===== src/rtl/arc4_seq_if.sv =====
// ARC4 sequencer bus: start handshake, sub-block handshakes, per-sub-block
// S-memory requests, the muxed S-memory port and status.
interface arc4_seq_if;
  logic        en;
  logic        rdy;
  logic [23:0] key;
  logic [23:0] key_q;

  logic        init_en,  ksa_en,  prga_en;
  logic        init_rdy, ksa_rdy, prga_rdy;

  logic [7:0]  init_addr, init_wrdata;
  logic        init_wren;
  logic [7:0]  ksa_addr,  ksa_wrdata;
  logic        ksa_wren;
  logic [7:0]  prga_addr, prga_wrdata;
  logic        prga_wren;

  logic [7:0]  s_addr, s_wrdata;
  logic        s_wren;

  logic [1:0]  phase;
  logic        done;
  logic [23:0] cyc_count;

  // sequencer side
  modport slave (
    input  en, key,
    input  init_rdy, ksa_rdy, prga_rdy,
    input  init_addr, init_wrdata, init_wren,
    input  ksa_addr,  ksa_wrdata,  ksa_wren,
    input  prga_addr, prga_wrdata, prga_wren,
    output rdy, key_q,
    output init_en, ksa_en, prga_en,
    output s_addr, s_wrdata, s_wren,
    output phase, done, cyc_count
  );

  // controller / sub-block side
  modport master (
    output en, key,
    output init_rdy, ksa_rdy, prga_rdy,
    output init_addr, init_wrdata, init_wren,
    output ksa_addr,  ksa_wrdata,  ksa_wren,
    output prga_addr, prga_wrdata, prga_wren,
    input  rdy, key_q,
    input  init_en, ksa_en, prga_en,
    input  s_addr, s_wrdata, s_wren,
    input  phase, done, cyc_count
  );
endinterface


===== src/rtl/arc4_seq.sv =====
// ARC4 top-level sequencer: runs INIT, KSA, PRGA in order with a
// req/ack/run handshake per sub-block, owns the S-memory mux and counts
// elapsed cycles.
module arc4_seq (
  input  logic       clk,
  input  logic       rst_n,
  arc4_seq_if.slave  bus
);

  typedef enum logic [3:0] {
    IDLE,
    INIT_REQ, INIT_ACK, INIT_RUN,
    KSA_REQ,  KSA_ACK,  KSA_RUN,
    PRGA_REQ, PRGA_ACK, PRGA_RUN,
    DONE
  } state_t;

  localparam logic [23:0] CYC_MAX = 24'hFFFFFF;

  state_t      state;
  logic [23:0] key_q;
  logic [23:0] cyc;
  logic        done_q;
  logic [1:0]  phase;
  logic        cur_rdy;

  // sub-block requests, index = phase - 1
  logic [2:0][7:0] sub_addr;
  logic [2:0][7:0] sub_wd;
  logic [2:0]      sub_we;
  logic [2:0]      sub_rdy;
  logic [1:0]      own;

  assign sub_addr = {bus.prga_addr,   bus.ksa_addr,   bus.init_addr};
  assign sub_wd   = {bus.prga_wrdata, bus.ksa_wrdata, bus.init_wrdata};
  assign sub_we   = {bus.prga_wren,   bus.ksa_wren,   bus.init_wren};
  assign sub_rdy  = {bus.prga_rdy,    bus.ksa_rdy,    bus.init_rdy};
  assign own      = phase - 2'd1;

  // phase decode; IDLE and DONE own nothing
  always_comb begin
    phase = 2'd0;
    case (state)
      INIT_REQ, INIT_ACK, INIT_RUN: phase = 2'd1;
      KSA_REQ,  KSA_ACK,  KSA_RUN:  phase = 2'd2;
      PRGA_REQ, PRGA_ACK, PRGA_RUN: phase = 2'd3;
      default:                      phase = 2'd0;
    endcase
  end

  // ready flag of the sub-block owning the current phase
  always_comb begin
    cur_rdy = 1'b0;
    if (phase != 2'd0) cur_rdy = sub_rdy[own];
  end

  // sequencer FSM, key latch, done pulse and saturating cycle counter
  always_ff @(posedge clk or negedge rst_n) begin
    if (!rst_n) begin
      state  <= IDLE;
      key_q  <= '0;
      cyc    <= '0;
      done_q <= 1'b0;
    end else begin
      done_q <= 1'b0;
      if (state != IDLE && state != DONE && cyc != CYC_MAX) cyc <= cyc + 24'd1;
      case (state)
        IDLE: if (bus.en) begin
          state <= INIT_REQ;
          key_q <= bus.key;
          cyc   <= '0;
        end
        INIT_REQ: if (cur_rdy)  state <= INIT_ACK;
        INIT_ACK: if (!cur_rdy) state <= INIT_RUN;
        INIT_RUN: if (cur_rdy)  state <= KSA_REQ;
        KSA_REQ:  if (cur_rdy)  state <= KSA_ACK;
        KSA_ACK:  if (!cur_rdy) state <= KSA_RUN;
        KSA_RUN:  if (cur_rdy)  state <= PRGA_REQ;
        PRGA_REQ: if (cur_rdy)  state <= PRGA_ACK;
        PRGA_ACK: if (!cur_rdy) state <= PRGA_RUN;
        PRGA_RUN: if (cur_rdy) begin
          state  <= DONE;
          done_q <= 1'b1;
        end
        DONE:     state <= IDLE;
        default:  state <= IDLE;
      endcase
    end
  end

  // start pulses: only in X_REQ with the sub-block ready; the FSM leaves
  // X_REQ on that same edge, so a pulse never lasts two cycles
  assign bus.init_en = (state == INIT_REQ) && bus.init_rdy;
  assign bus.ksa_en  = (state == KSA_REQ)  && bus.ksa_rdy;
  assign bus.prga_en = (state == PRGA_REQ) && bus.prga_rdy;

  assign bus.rdy       = (state == IDLE);
  assign bus.key_q     = key_q;
  assign bus.phase     = phase;
  assign bus.done      = done_q;
  assign bus.cyc_count = cyc;

  // S-memory mux: only the phase owner reaches the port
  always_comb begin
    bus.s_addr   = 8'd0;
    bus.s_wrdata = 8'd0;
    bus.s_wren   = 1'b0;
    if (phase != 2'd0) begin
      bus.s_addr   = sub_addr[own];
      bus.s_wrdata = sub_wd[own];
      bus.s_wren   = sub_we[own];
    end
  end

endmodule

===== src/flat_wrapper.sv =====
// flat-port wrapper written by rule: the top's interface ports become plain ports
module arc4_seq_flat 
  (clk, rst_n, bus_en, bus_key, bus_init_rdy, bus_ksa_rdy, bus_prga_rdy, bus_init_addr, bus_init_wrdata, bus_init_wren, bus_ksa_addr, bus_ksa_wrdata, bus_ksa_wren, bus_prga_addr, bus_prga_wrdata, bus_prga_wren, bus_rdy, bus_key_q, bus_init_en, bus_ksa_en, bus_prga_en, bus_s_addr, bus_s_wrdata, bus_s_wren, bus_phase, bus_done, bus_cyc_count);
  arc4_seq_if bus_i ();
  input  logic clk;
  input  logic rst_n;
  input wire logic [$bits(bus_i.en)-1:0] bus_en;
  input wire logic [$bits(bus_i.key)-1:0] bus_key;
  input wire logic [$bits(bus_i.init_rdy)-1:0] bus_init_rdy;
  input wire logic [$bits(bus_i.ksa_rdy)-1:0] bus_ksa_rdy;
  input wire logic [$bits(bus_i.prga_rdy)-1:0] bus_prga_rdy;
  input wire logic [$bits(bus_i.init_addr)-1:0] bus_init_addr;
  input wire logic [$bits(bus_i.init_wrdata)-1:0] bus_init_wrdata;
  input wire logic [$bits(bus_i.init_wren)-1:0] bus_init_wren;
  input wire logic [$bits(bus_i.ksa_addr)-1:0] bus_ksa_addr;
  input wire logic [$bits(bus_i.ksa_wrdata)-1:0] bus_ksa_wrdata;
  input wire logic [$bits(bus_i.ksa_wren)-1:0] bus_ksa_wren;
  input wire logic [$bits(bus_i.prga_addr)-1:0] bus_prga_addr;
  input wire logic [$bits(bus_i.prga_wrdata)-1:0] bus_prga_wrdata;
  input wire logic [$bits(bus_i.prga_wren)-1:0] bus_prga_wren;
  output wire logic [$bits(bus_i.rdy)-1:0] bus_rdy;
  output wire logic [$bits(bus_i.key_q)-1:0] bus_key_q;
  output wire logic [$bits(bus_i.init_en)-1:0] bus_init_en;
  output wire logic [$bits(bus_i.ksa_en)-1:0] bus_ksa_en;
  output wire logic [$bits(bus_i.prga_en)-1:0] bus_prga_en;
  output wire logic [$bits(bus_i.s_addr)-1:0] bus_s_addr;
  output wire logic [$bits(bus_i.s_wrdata)-1:0] bus_s_wrdata;
  output wire logic [$bits(bus_i.s_wren)-1:0] bus_s_wren;
  output wire logic [$bits(bus_i.phase)-1:0] bus_phase;
  output wire logic [$bits(bus_i.done)-1:0] bus_done;
  output wire logic [$bits(bus_i.cyc_count)-1:0] bus_cyc_count;
  assign bus_i.en = bus_en;
  assign bus_i.key = bus_key;
  assign bus_i.init_rdy = bus_init_rdy;
  assign bus_i.ksa_rdy = bus_ksa_rdy;
  assign bus_i.prga_rdy = bus_prga_rdy;
  assign bus_i.init_addr = bus_init_addr;
  assign bus_i.init_wrdata = bus_init_wrdata;
  assign bus_i.init_wren = bus_init_wren;
  assign bus_i.ksa_addr = bus_ksa_addr;
  assign bus_i.ksa_wrdata = bus_ksa_wrdata;
  assign bus_i.ksa_wren = bus_ksa_wren;
  assign bus_i.prga_addr = bus_prga_addr;
  assign bus_i.prga_wrdata = bus_prga_wrdata;
  assign bus_i.prga_wren = bus_prga_wren;
  assign bus_rdy = bus_i.rdy;
  assign bus_key_q = bus_i.key_q;
  assign bus_init_en = bus_i.init_en;
  assign bus_ksa_en = bus_i.ksa_en;
  assign bus_prga_en = bus_i.prga_en;
  assign bus_s_addr = bus_i.s_addr;
  assign bus_s_wrdata = bus_i.s_wrdata;
  assign bus_s_wren = bus_i.s_wren;
  assign bus_phase = bus_i.phase;
  assign bus_done = bus_i.done;
  assign bus_cyc_count = bus_i.cyc_count;
  arc4_seq u_core (.clk(clk), .rst_n(rst_n), .bus(bus_i));
endmodule

===== config.mk =====
export PLATFORM = asap7
export DESIGN_NAME = arc4_seq_flat
export DESIGN_NICKNAME = d
export VERILOG_FILES = /design/src/rtl/arc4_seq_if.sv /design/src/rtl/arc4_seq.sv /design/src/flat_wrapper.sv
export SDC_FILE = /design/constraint.sdc
export NUM_CORES = 1
export LEC_CHECK = 0
export ABC_AREA = 1
export ABC_CLOCK_PERIOD_IN_PS = 870
export BUFFER_PORTS_ARGS = -buffer_cell BUFx4_ASAP7_75t_R
export CAP_MARGIN = 20
export CELL_PAD_IN_SITES_DETAIL_PLACEMENT = 0
export CELL_PAD_IN_SITES_GLOBAL_PLACEMENT = 2
export CORE_ASPECT_RATIO = 2
export CORE_MARGIN = 2.5
export CORE_UTILIZATION = 34
export CORNER = BC
export DETAILED_ROUTE_END_ITERATION = 6
export PLACE_DENSITY = 0.85
export SLEW_MARGIN = 30
export SYNTH_ARGS = -nofsm -noshare
export SYNTH_HDL_FRONTEND = slang
export SYNTH_SLANG_ARGS = --single-unit

===== constraint.sdc =====
# times in ps, capacitances in fF
create_clock -name clk -period 870 [get_ports clk]
set_clock_uncertainty 20 [all_clocks]
set_input_delay 261 -clock clk [delete_from_list [all_inputs] [get_ports clk]]
set_output_delay 261 -clock clk [all_outputs]
set_load 10 [all_outputs]

==> reports/qor.csv <==
metric,value,unit
outcome,finished clean,
gr-max-usage-layer,M3,
htreeDepth,2,
slew_violations,0,
cts_root_buf,BUFx4,
dp_hpwl,1.41,mm
initial_core_util,0.350,
holdPathStages,1,
crit_buf_inv,2,
grt_overflow,0,
via_per_inst,5.87,
antenna_left,0,
track_usage,0.0640,
tns,0,ps
critPathMaxFanout,1,
crit_family,buffers and inverters,
die_y,22.9,µm
drive_gt1_frac,0.338,
routedWlPerCell,2.27,µm
m4WireLength,257,µm
finalSetupViolations,0,
clk_latency,47,ps
dr_wl_m3,855,µm
syn_area_per_cell,0.128,µm²
detail_route.wirelength.m2,460,µm
min_period_over_period,0.725,
dieArea,320,µm²
cts_resized,0,
fmax,1.59,GHz
reg2reg_depth,6,
drt-total-wl,1.70,mm
critPathArrivalTime,350,ps
rows,65,
io_buffers,152,
dr_total_vias,4393,
synth.area.top_cells,"DFFASRHQNx1 37%, AND3x1 9.6%, AO21x1 7.5%",
synth_top_cell_area_share,0.367,
crit_path_end_kind,primary output,
path_class,in2out,
area_delta_synth_final,37.6,%
cp_common_cell,BUFx4,
num_antenna_cells,0,
numCtsBuffers,5,
vdd_drop_max,2280,µV
cts_hold_buf,0,
yosys_warnings,1,
hold_violations,0,
cp_slowest_cell,BUFx4,
path_clk_slew,23,ps
cts_tree,built,
fill_cells,869,
synth_seq_cells,53,
dpl.cell_count,741,
cts_setup_buffers,0,
start_kind,input port,
worst_pin_slew,169,ps
async_flop_share,1.00,
drc,0,
cts.path.max_buffers,2,
final_nets,699,
io_pins,153,
slew_headroom,0.472,
synth_common_cells,"63 x INVx1, 60 x AND3x1, 53 x DFFASRHQNx1",
rsz0062_at_grt,no,
worstPathRequired,589,ps
grt_pass1_vias,4479,
worst-path-stages,5,
drt_iter0_drc,96,
use_m4,0.0507,
synth.most_common_cell,INVx1,
netlist_area,54.7,µm²
ys_types,33,
use_m2,0.0927,
period_minus_slack,631,ps
multi_input_area,29.3,µm²
stdcell_count,749,
place.gp.congestion,0.534,
slowest_delay,26,ps
numClockSinks,53,
grt_pass1_wl,2.56,mm
die_w,14.0,µm
grt_start_max_net_pins,54,
synth_ff_type,DFFASRHQNx1,
coreArea,156,µm²
seq_area,20.1,µm²
m3_usage,0.136,
synth.largest_area_cell,DFFASRHQNx1,
p_leak,38.6,nW
drv_cap,0,
fin_hold_ws,19.5,ps
crit_path_cell_trace,"BUFx4, AND3x1, AO21x1, AO22x1, BUFx4",
ys_seq_area_frac,0.367,
hold_class,reg2reg,
synthCells,428,
p_per_area,12000,nW/µm²
drt_first_pass_iters,4,
[report_power, final]
part | leakage, nW | total [W] | switching, W | internal (W)
clock | 0.627 | 0.0000511 | 0.0000341 | 0.0000171
combinational | 32.2 | 0.000690 | 0.000452 | 0.000238
sequential | 5.78 | 0.000158 | 0.0000292 | 0.000129
total | 38.6 | 0.000899 | 0.000515 | 0.000385
[worst reg2reg max path, delay by kind of cell, from the launching register on]
kind | cells | stage delay [ps]
buffers and inverters | 1 | 44
flip-flops | 1 | 71
AND/OR/NAND/NOR | 3 | 177
AO/OA/AOI/OAI | 2 | 56
[placed cells by master (no fill, tap or decap), types with 2 or more instances in the layout]
| master | netlist | layout |
|---|---|---|
| INVx2 | 5 | 5 |
| OA21x2 | 4 | 4 |
| NAND2x2 | 11 | 11 |
| NAND2x1 | 26 | 26 |
| AND2x4 | 2 | 2 |
| INVx1 | 63 | 63 |
| NOR2x1 | 34 | 34 |
| NOR2x2 | 6 | 6 |
| INVx5 | 1 | 2 |
| NOR3x1 | 3 | 3 |
| AO22x1 | 18 | 18 |
| OR4x1 | 2 | 2 |
| AND3x1 | 60 | 60 |
| AND2x2 | 15 | 15 |
| AO21x1 | 47 | 47 |
| NAND3x1 | 6 | 6 |
| TIEHIx1 | 1 | 53 |
| XOR2x2 | 2 | 2 |
| OAI21x1 | 14 | 14 |
| AOI21x1 | 21 | 21 |
| BUFx4 | 0 | 157 |
| AOI211x1 | 4 | 4 |
| DFFASRHQNx1 | 53 | 53 |
| AND4x1 | 4 | 4 |
[flip-flops by register name, summed over array words and instances (netlist names)]
| name | flops |
|---|---|
| u_core.bus.done | 1 |
| u_core.state | 4 |
| u_core.bus.key_q | 24 |
| u_core.bus.cyc_count | 24 |
[kinds of logic (layout without fill, tap and decap cells)]
group / count (synthesis) / after routing / synth area share
AND/OR/NAND/NOR: 169 / 169 / 0.304
other: 1 / 53 / 0.000800
XOR/XNOR: 2 / 2 / 0.00587
flip-flops: 53 / 53 / 0.367
AO/OA/AOI/OAI: 112 / 112 / 0.225
buffers and inverters: 91 / 230 / 0.0965
[routing by layer]
layer,part of all wire,vias up
M3,0.50,231
M4,0.15,72
M5,0.072,0
M1,-,1737
M2,0.27,2353
M6,0,0
M7,0,-
[layout make-up]
cell class | count | share of cell area
Multi-Input combinational cell | 283 | 0.389
Sequential cell | 53 | 0.267
Timing Repair Buffer | 152 | 0.206
Tap cell | 130 | 0.0504
Inverter | 70 | 0.0430
Tie cell | 53 | 0.0308
Clock inverter | 3 | 0.00698
Clock buffer | 5 | 0.00678
[final timing paths]
kind | start | endpoint | slack [ps]
setup / recovery | bus_ksa_addr[6] | bus_s_addr[6] | 239
hold / removal | u_core.bus.cyc_count[7] | u_core.bus.cyc_count[7] | 19
setup reg to reg | u_core.state[1] | u_core.bus.cyc_count[2] | 492
hold reg to reg | u_core.bus.cyc_count[7] | u_core.bus.cyc_count[7] | 19
max in group asynchronous | rst_n | u_core.bus.cyc_count[7] | 586
min in group asynchronous | rst_n | u_core.bus.key_q[23] | 199
[per-stage QoR]
stage | power (W) | area (µm²) | setup slack (ps) | util
finish | 0.000899 | 75.2 | 239 | 0.481
detailed placement | 0.000857 | 74.2 | 239 | 0.475
floorplan | 0.000704 | 56.9 | 260 | -
global route | 0.000932 | 75.2 | 237 | 0.481
CTS | 0.000909 | 75.2 | 239 | 0.481
global placement | 0.000855 | 74.2 | 239 | 0.475
(Power assumes the default switching activity.)
